## config.mk

```make
export PLATFORM = ihp-sg13g2
export DESIGN_NAME = dea_frame_tx
export DESIGN_NICKNAME = d
export VERILOG_FILES = /design/src/rtl/dea_pkg.sv /design/src/rtl/dea_frame_tx.sv
export SDC_FILE = /design/constraint.sdc
export NUM_CORES = 1
export LEC_CHECK = 0
export BUFFER_PORTS_ARGS = -buffer_cell sg13g2_buf_2
export CORE_MARGIN = 18
export CORE_UTILIZATION = 60
export CTS_CLUSTER_SIZE = 7
export DETAILED_ROUTE_END_ITERATION = 8
export HOLD_SLACK_MARGIN = 0.15
export PLACE_DENSITY = 0.84
export SLEW_MARGIN = 25
export SYNTH_ARGS = -nofsm -noshare
export SYNTH_HDL_FRONTEND = slang
export SYNTH_SLANG_ARGS = --single-unit
```

## constraint.sdc

```tcl
create_clock -name Clk_100M -period 2 [get_ports Clk_100M]
set_clock_uncertainty 0.15 [all_clocks]
set_input_delay 0.4 -clock Clk_100M [delete_from_list [all_inputs] [get_ports Clk_100M]]
set_output_delay 0.4 -clock Clk_100M [all_outputs]
set_load 0.01 [all_outputs]
```

## src/rtl/dea_pkg.sv

```systemverilog
// Shared definitions for the encryption design's framed UART link.
// The transmitter uses them now; the receive-side parser will share them later.
package dea_pkg;

  typedef enum logic [2:0] {
    ST_IDLE,
    ST_FETCH,
    ST_LOAD,
    ST_REQ,
    ST_WAIT_LO,
    ST_FINISH
  } frame_tx_state_t;

  localparam int          DEA_MAX_LEN  = 100;
  localparam logic [13:0] DEA_UART_DIV = 14'd9999;

endpackage

```

## src/rtl/dea_frame_tx.sv

```systemverilog
// Length-prefixed frame transmitter: header, payload read from the result buffer,
// then an optional XOR checksum, each byte handed to UART_Sender via tx_send/tx_busy.
module dea_frame_tx
  import dea_pkg::*;
#(
  parameter int             MAX_LEN       = DEA_MAX_LEN,
  parameter bit             SEND_CHECKSUM = 1'b1,
  parameter int             TO_W          = 16,
  parameter logic [TO_W-1:0] TIMEOUT      = 16'd50000
) (
  input  logic       Clk_100M,
  input  logic       Reset,
  input  logic       start,
  input  logic [7:0] length,
  output logic [7:0] rd_addr,
  input  logic [7:0] rd_data,
  output logic [7:0] tx_data,
  output logic       tx_send,
  input  logic       tx_busy,
  output logic       busy,
  output logic       done,
  output logic       err
);

  localparam logic [8:0]      MAX_LEN_W = 9'(MAX_LEN);
  localparam logic [TO_W-1:0] TO_LAST   = TIMEOUT - 1'b1;

  frame_tx_state_t r_state, w_state_next;
  logic [7:0]      r_len, w_len_next;
  logic [7:0]      r_cnt, w_cnt_next;
  logic [7:0]      r_csum, w_csum_next;
  logic            r_cs_sent, w_cs_sent_next;
  logic [TO_W-1:0] r_to_cnt, w_to_cnt_next;
  logic [7:0]      r_rd_addr, w_rd_addr_next;
  logic [7:0]      r_tx_data, w_tx_data_next;
  logic            r_tx_send, w_tx_send_next;
  logic            r_busy, w_busy_next;
  logic            r_done, w_done_next;
  logic            r_err, w_err_next;
  logic            w_len_bad;

  assign w_len_bad = {1'b0, length} > MAX_LEN_W;

  always_ff @(posedge Clk_100M) begin
    if (Reset) begin
      r_state   <= ST_IDLE;
      r_len     <= '0;
      r_cnt     <= '0;
      r_csum    <= '0;
      r_cs_sent <= 1'b0;
      r_to_cnt  <= '0;
      r_rd_addr <= '0;
      r_tx_data <= '0;
      r_tx_send <= 1'b0;
      r_busy    <= 1'b0;
      r_done    <= 1'b0;
      r_err     <= 1'b0;
    end else begin
      r_state   <= w_state_next;
      r_len     <= w_len_next;
      r_cnt     <= w_cnt_next;
      r_csum    <= w_csum_next;
      r_cs_sent <= w_cs_sent_next;
      r_to_cnt  <= w_to_cnt_next;
      r_rd_addr <= w_rd_addr_next;
      r_tx_data <= w_tx_data_next;
      r_tx_send <= w_tx_send_next;
      r_busy    <= w_busy_next;
      r_done    <= w_done_next;
      r_err     <= w_err_next;
    end
  end

  always_comb begin
    w_state_next   = r_state;
    w_len_next     = r_len;
    w_cnt_next     = r_cnt;
    w_csum_next    = r_csum;
    w_cs_sent_next = r_cs_sent;
    w_to_cnt_next  = r_to_cnt;
    w_rd_addr_next = r_rd_addr;
    w_tx_data_next = r_tx_data;
    w_tx_send_next = r_tx_send;
    w_busy_next    = r_busy;
    w_done_next    = 1'b0;
    w_err_next     = 1'b0;

    case (r_state)
      ST_IDLE: begin
        if (start) begin
          if (w_len_bad) begin
            w_err_next = 1'b1;
          end else begin
            w_len_next     = length;
            w_csum_next    = length;
            w_tx_data_next = length;
            w_cnt_next     = '0;
            w_cs_sent_next = 1'b0;
            w_to_cnt_next  = '0;
            w_tx_send_next = 1'b1;
            w_busy_next    = 1'b1;
            w_state_next   = ST_REQ;
          end
        end
      end

      ST_REQ: begin
        if (tx_busy) begin
          w_tx_send_next = 1'b0;
          w_state_next   = ST_WAIT_LO;
        end else if (r_to_cnt == TO_LAST) begin
          // Sender never acknowledged: abandon the frame, the host resynchronises.
          w_tx_send_next = 1'b0;
          w_err_next     = 1'b1;
          w_busy_next    = 1'b0;
          w_state_next   = ST_IDLE;
        end else begin
          w_to_cnt_next = r_to_cnt + 1'b1;
        end
      end

      ST_WAIT_LO: begin
        if (!tx_busy) begin
          if (r_cnt < r_len) begin
            w_rd_addr_next = r_cnt;
            w_state_next   = ST_FETCH;
          end else if (SEND_CHECKSUM && !r_cs_sent) begin
            w_tx_data_next = r_csum;
            w_cs_sent_next = 1'b1;
            w_to_cnt_next  = '0;
            w_tx_send_next = 1'b1;
            w_state_next   = ST_REQ;
          end else begin
            w_state_next = ST_FINISH;
          end
        end
      end

      ST_FETCH: w_state_next = ST_LOAD;

      ST_LOAD: begin
        w_tx_data_next = rd_data;
        w_csum_next    = r_csum ^ rd_data;
        w_cnt_next     = r_cnt + 8'd1;
        w_to_cnt_next  = '0;
        w_tx_send_next = 1'b1;
        w_state_next   = ST_REQ;
      end

      ST_FINISH: begin
        w_done_next  = 1'b1;
        w_busy_next  = 1'b0;
        w_state_next = ST_IDLE;
      end

      default: w_state_next = ST_IDLE;
    endcase
  end

  assign rd_addr = r_rd_addr;
  assign tx_data = r_tx_data;
  assign tx_send = r_tx_send;
  assign busy    = r_busy;
  assign done    = r_done;
  assign err     = r_err;

endmodule

```

# --- Word level (Yosys, flattened, before mapping) ---
# Cells that the tools add are included.
word_totals:
  ram_bits: 0
  output_inout_bits: 20
  elab_cells: 96
  latchBits: 0
  reg_bits: 64
  memories: 0
  input_bits: 20
  romBits: 0
op_classes:
  n_mul: 0
  n_bitwise: 3
  n_eq_ne: 15
  reduce_logical: 15
  n_div: 0
  addsub: 2
  n_lt_le_gt_ge: 2
  muxes: 47
  shift: 0
op_table:
  columns: ["op", "count"]
  rows:
  - ["16-bit 2-to-1 mux", 7]
  - ["16-bit case mux with 4 select lines", 1]
  - ["8-bit 2-to-1 mux", 7]
  - ["8-bit case mux with 2 select lines", 2]
  - ["8-bit case mux with 3 select lines", 1]
  - ["3-bit 2-to-1 mux", 7]
  - ["1-bit 2-to-1 mux", 17]
  - ["16-bit by 1-bit adder with 16-bit output, second input constant", 1]
  - ["16-bit equality test, second input constant", 1]
  - ["2-bit inequality test, second input constant", 8]
  - ["3-bit case mux with 5 select lines", 1]
  - ["5-bit AND reduction", 2]
  - ["3-bit AND reduction", 3]
  - ["8-bit by 1-bit adder with 8-bit output, second input constant", 1]
  - ["8-bit by 7-bit > comparator with 1-bit output, second input constant", 1]
  - ["8-bit < comparator", 1]
  - ["8-bit AND reduction", 1]
  - ["8-bit XOR", 1]
  - ["7-bit AND reduction", 1]
  - ["3-bit by 2-bit equality test with 1-bit output, second input constant", 2]
  - ["3-bit equality test, second input constant", 2]
  - ["6-bit AND reduction", 1]
  - ["3-bit nonzero test", 2]
  - ["1-bit case mux with 2 select lines", 2]
  - ["other kinds (9)", 11]

# --- Longest topological paths before layout ---
# Gate-level depths: netlist (run 1).
depth:
  ltp_word: 4
  depth_mapped: 9
  depth_no_buf: 6

# --- Worst setup path after synthesis (run 1) ---
# Ideal clock, no wire load.
synth_timing:
  path_type: "input-to-reg"
  startpoint: "input start"
  endpoint: "register r_tx_data[0] (netlist: tx_data[0])"
  n_path_buf: 2
  setup_ps: 118
  path_slack_ps: 478
  required_time_ps: 1732
  arrival_ps: 1253
  cell_stages: 8
  path_cell_list: "nor2b_1 nand3_1 nand3_1 o21ai_1 buf_4 or3_1 buf_2 mux2_1"
synth_between:
  elab_chain_cells: 2
synth_lines:
  columns: ["item", "line", "text"]
  rows:
  - ["from (decl)", "dea_frame_tx.sv:13", "input logic start,"]
  - ["2-bit inequality test (no source line)", null, null]
  - ["6-bit AND reduction (no source line)", null, null]
  - ["to (signal assigned)", "dea_frame_tx.sv:66", "r_tx_data <= w_tx_data_next;"]
  - ["to (decl)", "dea_frame_tx.sv:35", "logic [7:0] r_tx_data, w_tx_data_next;"]
# No other way between the ends.
# A chain may end at the register's enable or synchronous reset.

# --- Final worst setup path (run 1) ---
layout_timing:
  startpoint: "input length[0]"
  endpoint: "register r_tx_data[1] (netlist: tx_data[1])"
layout_between:
  elab_chain_cells: 3
layout_lines:
  columns: ["item", "line", "text"]
  rows:
  - ["from (decl)", "dea_frame_tx.sv:14", "input logic [7:0] length,"]
  - ["8-bit by 7-bit > comparator with 1-bit output", "dea_frame_tx.sv:42", "assign w_len_bad = {1'b0, length} > MAX_LEN_W;"]
  - ["2-bit inequality test (no source line)", null, null]
  - ["6-bit AND reduction (no source line)", null, null]
# No other way between the ends.

==> results of run 1 <==
==> area by class of cell <==
| cell class | count | area, µm² | area share |
|---|---|---|---|
| timing repair buffer | 80 | 755 | 0.0922 |
| multi-input combinational | 334 | 3310 | 0.404 |
| clock buffer | 17 | 392 | 0.0479 |
| inverter | 25 | 136 | 0.0166 |
| tie | 64 | 464 | 0.0567 |
| sequential | 64 | 3140 | 0.383 |
==> cells by family after synthesis <==
logic type / Yosys count
AO/OA/AOI/OAI: 118
XOR/XNOR: 5
buffers and inverters: 62
flip-flops: 64
multiplexers: 17
other: 1
AND/OR/NAND/NOR: 194
==> placed cells by master, fill, tap and decap left out, types with 4 or more instances in the layout <==
cell type / Yosys / final
nor2b_1: 38 / 38
buf_2: 7 / 41
and2_1: 11 / 11
buf_8: 2 / 16
xor2_1: 4 / 4
o21ai_1: 34 / 34
a21oi_1: 48 / 48
a221oi_1: 21 / 21
inv_1: 25 / 25
nand2b_1: 10 / 10
nand3_1: 25 / 25
or2_1: 6 / 6
dfrbpq_1: 64 / 64
dlygate4sd3_1: 0 / 11
tiehi: 1 / 64
nor2_1: 27 / 27
buf_1: 25 / 28
nor3_1: 7 / 7
mux2_1: 17 / 17
a22oi_1: 11 / 11
nand2_1: 46 / 46
nand4_1: 8 / 8
==> worst paths after layout <==
check,start,endpoint,slack [ps]
min reg2reg,r_len[2],r_len[2],160
min,r_len[2],r_len[2],160
max,length[0],tx_data[1],120
max reg2reg,r_to_cnt[1],r_to_cnt[5],190
==> worst max-delay path, stage by stage <==
cell and delay, ps:
dlygate4sd3_1 370, buf_2 100, o21ai_1 130, nand3_1 130, nand3_1 120, o21ai_1 180
or3_1 340, mux2_1 180
==> state kept, by name, summed over array words and instances, names as in the netlist <==
name / flops
r_to_cnt: 16
r_cnt: 8
r_csum: 8
r_len: 8
rd_addr: 8
tx_data: 8
r_state: 3
busy: 1
done: 1
err: 1
r_cs_sent: 1
tx_send: 1
==> metal layers <==
metal / track usage / wire length, µm / share of wire
Metal5: 0 / 26 / 0.0020
Metal4: 0 / 545 / 0.042
Metal3: 0.139 / 5590 / 0.43
Metal2: 0.242 / 6770 / 0.52
==> timing repair <==
| action | 4_1_cts | 5_1_grt |
|---|---|---|
| setup endpoints to repair | 0 | 0 |
| hold buffers | 11 | 0 |
| endpoints found under the hold margin | 13 | 0 |
==> through the flow <==
| step | total power [µW] | hold WS [ps] | cell area, µm² | cells | utilization |
|---|---|---|---|---|---|
| 3_5_place_dp | 2280 | 148 | 7620 | 556 | 0.672 |
| 6_report | 3240 | 156 | 8190 | 584 | 0.723 |
| 3_3_place_gp | 2270 | 142 | 7620 | 556 | 0.672 |
| 2_1_floorplan | 2170 | 128 | 7380 | 524 | - |
| 5_1_grt | 3360 | 160 | 8190 | 584 | 0.723 |
| 4_1_cts | 3250 | 153 | 8190 | 584 | 0.723 |
==> report_power, final <==
group          switching [µW]  internal (µW)
Combinational             245            175
Clock                     346            601
Sequential               33.6           1840
==> qor.yml, run 1 <==
synth.area.top_cells: "dfrbpq_1, a21oi_1, nor2b_1"
nNetsFinal: 606
grt_use_total: 0.0924
setup_viol: 0
p_leak_uw: 0.237
start_util: 0.611
yosysMostFrequentCell: "dfrbpq_1"
taps: 0
cts_tree: "done"
ys_seq_area_frac: 0.453
min_period_ps: 1880
power.density_nw_per_um2: 395
num_rows: 28
crit_path_max_fanout: 8
max_freq_mhz: 532
finalCritPeriodShare: 0.939
clock_latency_ps: 330
dr.pass1.iters: 4
clockBufferDepth: 2
grt_max_degree: 17
synth.distinct_cells: 34
area_growth_pct: 18.3
synth.area.mux_share: 0.0446
end_kind: "flop"
dp_hpwl_um: 9820
max-vdd-ir-drop_v: 0.00723
status: "finished, violations left"
vias: 3534
tns_ps: 0
die_w_um: 143
numPortBuffers: 39
yosysTopAreaCell: "dfrbpq_1"
drv_fanout: 1
drtIter0Drc: 303
postCtsSetupBuffers: 0
cts.sinks: 64
synth_area_per_cell_um2: 15.0
holdPathStages: 2
grt_overflow: 0
numCtsBuffers: 17
routed_wl_um: 12900
h-tree-depth: 4
critPathKind: "in2reg"
netlist_instances: 461
viasPerCell: 6.05
drive_gt1_frac: 0.110
final_critical_path_setup_slack_ps: 121
drc: 0
maxCapViolCount: 0
violations: "fanout limit"
wl_per_cell_um: 22.1
tightest_slew_ps: 521
place_congestion: 0.516
grt_antenna_before_repair: 0
boundaryPins: 40
grt_pass1_wl_um: 21700
synth-xor-area-share: 0.0105
synth_compound_area_frac: 0.177
fp.coreArea_um2: 11300
first_global_vias: 3575
synthTopCellsByCount: "dfrbpq_1, a21oi_1, nand2_1, nor2b_1, o21ai_1"
die_y_um: 143
r2r_cells: 7
clockRootBuffer: "buf_4"
arrival_ps: 1940
synth_top_area_share: 0.453
num_antenna_cells: 0
cp.required_ps: 2060
slew_viol_final: 0
synth-main-ff-cell: "dfrbpq_1"
hp-class: "reg2reg"
ys_ff_latch: 64
clk_pin_slew_ps: 30
startpoint_type: "input pin"
synthSimpleGateAreaFrac: 0.246
yosysWarningCount: 1
num-fill-cells: 534
rsz0062_at_grt: "false"
dp_slack_ps: 209
design.die.area_um2: 20600
synth_comb_area_leader: "simple AND/OR/NAND/NOR gates"
cts_resized: 0
synth_area_um2: 6920
hold_viol: 0
slew-limit-headroom: 0.792
drt.antenna.violating_nets: 0
(Power assumes the default switching activity.)
==> inputs of run 2 (changes only) <==
Settings changed: CORE_MARGIN 18 to default, CORE_UTILIZATION 60 to 45, PLACE_DENSITY 0.84 to 0.65, RECOVER_POWER from default to 50.
==> run 2 against run 1 <==
The flow still finishes with violations (fanout limit). Sequential share of layout area is 0.059 points higher. Final cell count up 0.68%. Worst hold slack got worse by 0.62 ps. Setup slack got worse by 60 ps.
==> qor.yml, run 2 (same netlist as run 1, synthesis figures left out) <==
status: "finished, violations left"
violations: "fanout limit"
slew-limit-headroom: 0.798  # +0.00560
grt_overflow: 0  # unchanged
drtIter0Drc: 182  # -40%
end_kind: "flop"
tightest_slew_ps: 507  # -14.1 ps
drv_fanout: 1  # unchanged
crit_path_max_fanout: 8  # unchanged
setup_viol: 0  # unchanged
wl_per_cell_um: 22.0  # -0.40%
tns_ps: 0  # unchanged
die_w_um: 159  # +11%
grt_antenna_before_repair: 0  # unchanged
hp-class: "reg2reg"
regMostFlops: "r_to_cnt"
largest_reg_flops: 16  # unchanged
clockRootBuffer: "buf_4"
die_y_um: 159  # +11%
max_freq_mhz: 516  # -3.1%
rsz0062_at_grt: "false"
cp.required_ps: 2050  # about the same
fp.coreArea_um2: 14900  # +32%
grt_max_degree: 17  # unchanged
p_leak_uw: 0.453  # +91%
clk_pin_slew_ps: 30  # about the same
slew_viol_final: 0  # unchanged
num_antenna_cells: 0  # unchanged
clock_latency_ps: 330  # about the same
viasPerCell: 5.88  # -2.8%
grt_use_total: 0.0708  # -0.0216
clockBufferDepth: 2  # unchanged
start_util: 0.464  # -0.147
max-vdd-ir-drop_v: 0.00430  # -40%
arrival_ps: 1990  # +50 ps
cts_resized: 0  # unchanged
vias: 3459  # -2.1%
routed_wl_um: 13000  # +0.28%
dr.pass1.iters: 4  # unchanged
place_congestion: 0.517  # about the same
design.die.area_um2: 25300  # +23%
wl_metal4_um: 361  # -34%
critPathKind: "in2reg"
cts_tree: "done"
cts.sinks: 64  # unchanged
holdWs_ps: 156  # -0.621 ps
maxCapViolCount: 0  # unchanged
drc: 0  # unchanged
boundaryPins: 40  # unchanged
finalCritPeriodShare: 0.969  # +0.0300
pwr-share-seq: 0.578  # about the same
wl_metal3_um: 5950  # +6.5%
nNetsFinal: 610  # +0.66%
startpoint_type: "input pin"
taps: 0  # unchanged
internal_power_uw: 2600  # -0.26%
p_sw_uw: 626  # +0.25%
p_comb_frac: 0.128  # -0.002
min_period_ps: 1940  # +60.0 ps
grt_pass1_wl_um: 21300  # -1.7%
power.share.switching: 0.194  # +0.000784
num_rows: 32  # +14%
power.density_nw_per_um2: 395  # about the same
drive_gt1_frac: 0.0697  # -0.0399
area_growth_pct: 18.1
dp_hpwl_um: 9880  # +0.56%
num-fill-cells: 856  # +60%
h-tree-depth: 4  # unchanged
metal2_length_um: 6650  # -1.8%
numCtsBuffers: 17  # unchanged
hold_viol: 0  # unchanged
first_global_vias: 3510  # -1.8%
clkPwrFrac: 0.294  # about the same
drt.antenna.violating_nets: 0  # unchanged
numPortBuffers: 39  # unchanged
final_cell_mix: "dfrbpq_1, tiehi, buf_1"
-- run 2: cell count changes in the layout (fill, tap and decap cells not counted) --
cell / change
buf_2: -23
buf_1: +27
-- run 2: final cells by class --
class / instances / area (µm²) / share of cell area
clock buffer: 17 / 392 / 0.0479
multi-input combinational: 334 / 3310 / 0.404
inverter: 25 / 136 / 0.0166
tie: 64 / 464 / 0.0568
timing repair buffer: 84 / 742 / 0.0907
sequential: 64 / 3140 / 0.383
-- run 2: critical path: stages --
cell and delay, ps:
dlygate4sd3_1 360, buf_1 110, o21ai_1 170, nand3_1 140, nand3_1 100, o21ai_1 180, or3_1 340, mux2_1 180
-- run 2: metrics by stage --
stage                util  std cells  setup WS, ps  power (µW)  instance area (µm²)
floorplan               -        524           478        2170                 7380
global placement    0.512        560           204        2280                 7640
detailed placement  0.512        560           172        2290                 7640
CTS                 0.549        587           136        3260                 8200
global route        0.548        588          14.8        3360                 8180
finish              0.548        588          61.1        3230                 8180
-- run 2: timing repair --
action	4_1_cts	5_1_grt
hold endpoints to repair	10	1
setup buffers	0	0
hold buffers	10	1
-- run 2: power groups by stage --
stage | Clock [µW] | Sequential, µW | Combinational (µW)
2_1_floorplan | 0 | 1880 | 296
3_3_place_gp | 0 | 1890 | 396
3_5_place_dp | 0 | 1890 | 403
4_1_cts | 977 | 1870 | 417
5_1_grt | 1030 | 1870 | 459
6_report | 950 | 1870 | 413
-- run 2: path summary, 6_finish.rpt --
| check | from | to | slack [ps] | depth (start not counted) |
|---|---|---|---|---|
| min reg2reg | r_len[2] | r_len[2] | 160 | 2 |
| max | length[0] | tx_data[6] | 60 | 8 |
| max reg2reg | r_to_cnt[1] | r_to_cnt[6] | 210 | 7 |
| min | r_len[2] | r_len[2] | 160 | 2 |
-- run 2: layer usage --
metal | track usage | vias to the layer above | part of all wire
Metal2 | 0.174 | 1550 | 0.51
Metal5 | 0 | - | 0
Metal1 | - | 1840 | -
Metal4 | 0 | 0 | 0.028
Metal3 | 0.116 | 69 | 0.46
==> inputs of run 3 (changes only) <==
Settings changed: CORE_ASPECT_RATIO from default to 0.7.
==> run 3 against run 2 <==
The flow still finishes with violations (fanout limit). Worst hold slack worse by 5.0 ps. Register-to-register slack got worse by 20 ps. Sequential share of layout area down 1.4 points. Sequential cell count unchanged. Global-route usage rose by 0.40 points. Design area rose by 3.8%. Final cell count is 0.17% higher. Total power is 22% higher. Fmax is 0.74% higher. Die area is 0.54% higher. Critical path type unchanged. Critical endpoint is now r_to_cnt[14]. Largest cell class unchanged.
==> qor.yml, run 3 (same netlist as run 1, synthesis figures left out) <==
status: "finished, violations left"
violations: "fanout limit"
rsz0062_at_grt: "false"
arrival_ps: 1930  # -60 ps
drc: 0  # unchanged
tns_ps: 0  # unchanged
dp_hpwl_um: 10200  # +3.6%
vias: 3474  # +0.43%
end_kind: "flop"
clockRootBuffer: "buf_8"
final_cell_mix: "dfrbpq_1, tiehi, buf_1"
finalCritPeriodShare: 0.962  # -0.00709
final_util: 0.563  # +0.0147
clock_latency_ps: 290  # -40 ps
holdWs_ps: 151  # -4.98 ps
crit_path_max_fanout: 6  # -2
grt_pass1_wl_um: 21700  # +2.2%
holdPathStages: 2  # unchanged
hold_viol: 0  # unchanged
routed_wl_um: 13400  # +3.2%
die_y_um: 139  # -13%
placed_cells: 563  # +0.54%
grt_max_degree: 17  # unchanged
num_antenna_cells: 0  # unchanged
max-vdd-ir-drop_v: 0.0142  # +230%
largest_reg_flops: 16  # unchanged
clk_pin_slew_ps: 30  # about the same
p_leak_uw: 0.453  # +0.10%
power.density_nw_per_um2: 463  # +17%
slew_viol_final: 0  # unchanged
cts.sinks: 64  # unchanged
wl_per_cell_um: 22.7  # +3.0%
cts_tree: "done"
place_congestion: 0.504  # -2.4%
die_w_um: 183  # +15%
drt.antenna.violating_nets: 0  # unchanged
critPathKind: "in2reg"
grt_antenna_before_repair: 0  # unchanged
min_period_ps: 1920  # -14.2 ps
taps: 0  # unchanged
numPortBuffers: 39  # unchanged
maxCapViolCount: 0  # unchanged
slew-limit-headroom: 0.857  # +0.0592
drive_gt1_frac: 0.0730  # +0.00328
startpoint_type: "input pin"
nNetsFinal: 611  # +0.16%
setup_viol: 0  # unchanged
num_rows: 27  # -16%
cp.required_ps: 2010  # -40 ps
num-fill-cells: 854  # -0.23%
hp-class: "reg2reg"
area_growth_pct: 22.7
dr.pass1.iters: 4  # unchanged
tightest_slew_ps: 358  # -149 ps
fp.coreArea_um2: 15100  # +1.1%
h-tree-depth: 4  # unchanged
max_freq_mhz: 520  # +0.74%
drv_fanout: 1  # unchanged
viasPerCell: 5.90  # +0.26%
r2r_cells: 7  # unchanged
regMostFlops: "r_to_cnt"
design.die.area_um2: 25400  # +0.54%
layout.cells.non_filler: 589  # +0.17%
start_util: 0.459  # -0.00513
grt_overflow: 0  # unchanged
drtIter0Drc: 216  # +19%
clockBufferDepth: 2  # unchanged
grt_use_total: 0.0747  # +0.00398
numCtsBuffers: 17  # unchanged
first_global_vias: 3645  # +3.8%
boundaryPins: 40  # unchanged
==> run 3: cell count changes in the layout (fill, tap and decap cells not counted) <==
| cell | change |
|---|---|
| buf_16 | +16 |
| buf_2 | +1 |
| or3_2 | +1 |
| buf_4 | -1 |
| or3_1 | -1 |
| buf_1 | +6 |
| buf_8 | -15 |
| dlygate4sd3_1 | -6 |
==> run 3: stage by stage <==
stage / area, µm² / power, µW / setup slack (ps)
after floorplan: 7380 / 2170 / 478
final: 8490 / 3930 / 75.3
after detailed placement: 7670 / 2290 / 46.0
after CTS: 8510 / 3960 / 15.5
after global routing: 8490 / 4080 / 5.54
after global placement: 7670 / 2280 / 107
==> run 3: final cells by class <==
class / count / area (µm²) / area share
clock buffers: 17 / 749 / 0.0882
inverters: 25 / 136 / 0.0160
multi-input cells: 334 / 3310 / 0.390
flip-flops and latches: 64 / 3140 / 0.369
tie cells: 64 / 464 / 0.0547
repair buffers: 85 / 697 / 0.0821
==> run 3: final timing paths <==
| kind | from | to | slack, ps |
|---|---|---|---|
| max | length[1] | r_to_cnt[14] | 80 |
| min | r_len[2] | r_len[2] | 150 |
| max reg2reg | r_to_cnt[1] | r_to_cnt[14] | 190 |
| min reg2reg | r_len[2] | r_len[2] | 150 |
==> run 3: layer usage <==
metal	GRT usage	vias up	wire length, µm	part of all wire
Metal1	-	1856	-	-
Metal5	0	-	0	0
Metal3	0.133	66	6480	0.48
Metal2	0.168	1552	6580	0.49
Metal4	0.000885	0	315	0.024
==> run 3: worst max-delay path, stage by stage <==
cell and delay, ps:
dlygate4sd3_1 360, buf_2 90, o21ai_1 180, nand3_1 150
nand3_1 110, o21ai_1 150, buf_1 130, nor3_2 100
buf_1 160, a221oi_1 110
==> run 3: report_power, final <==
part	switching, µW	total, µW	internal (µW)
sequential	33.4	1870	1840
clock	451	1650	1190
combinational	246	415	169
==> run 3: timing repair <==
| item | 4_1_cts | 5_1_grt |
|---|---|---|
| setup buffers | 0 | 4 |
| hold buffers | 5 | 0 |
| gates resized for setup | 0 | 1 |
| setup endpoints to repair | 0 | 16 |
| hold endpoints to repair | 5 | 0 |
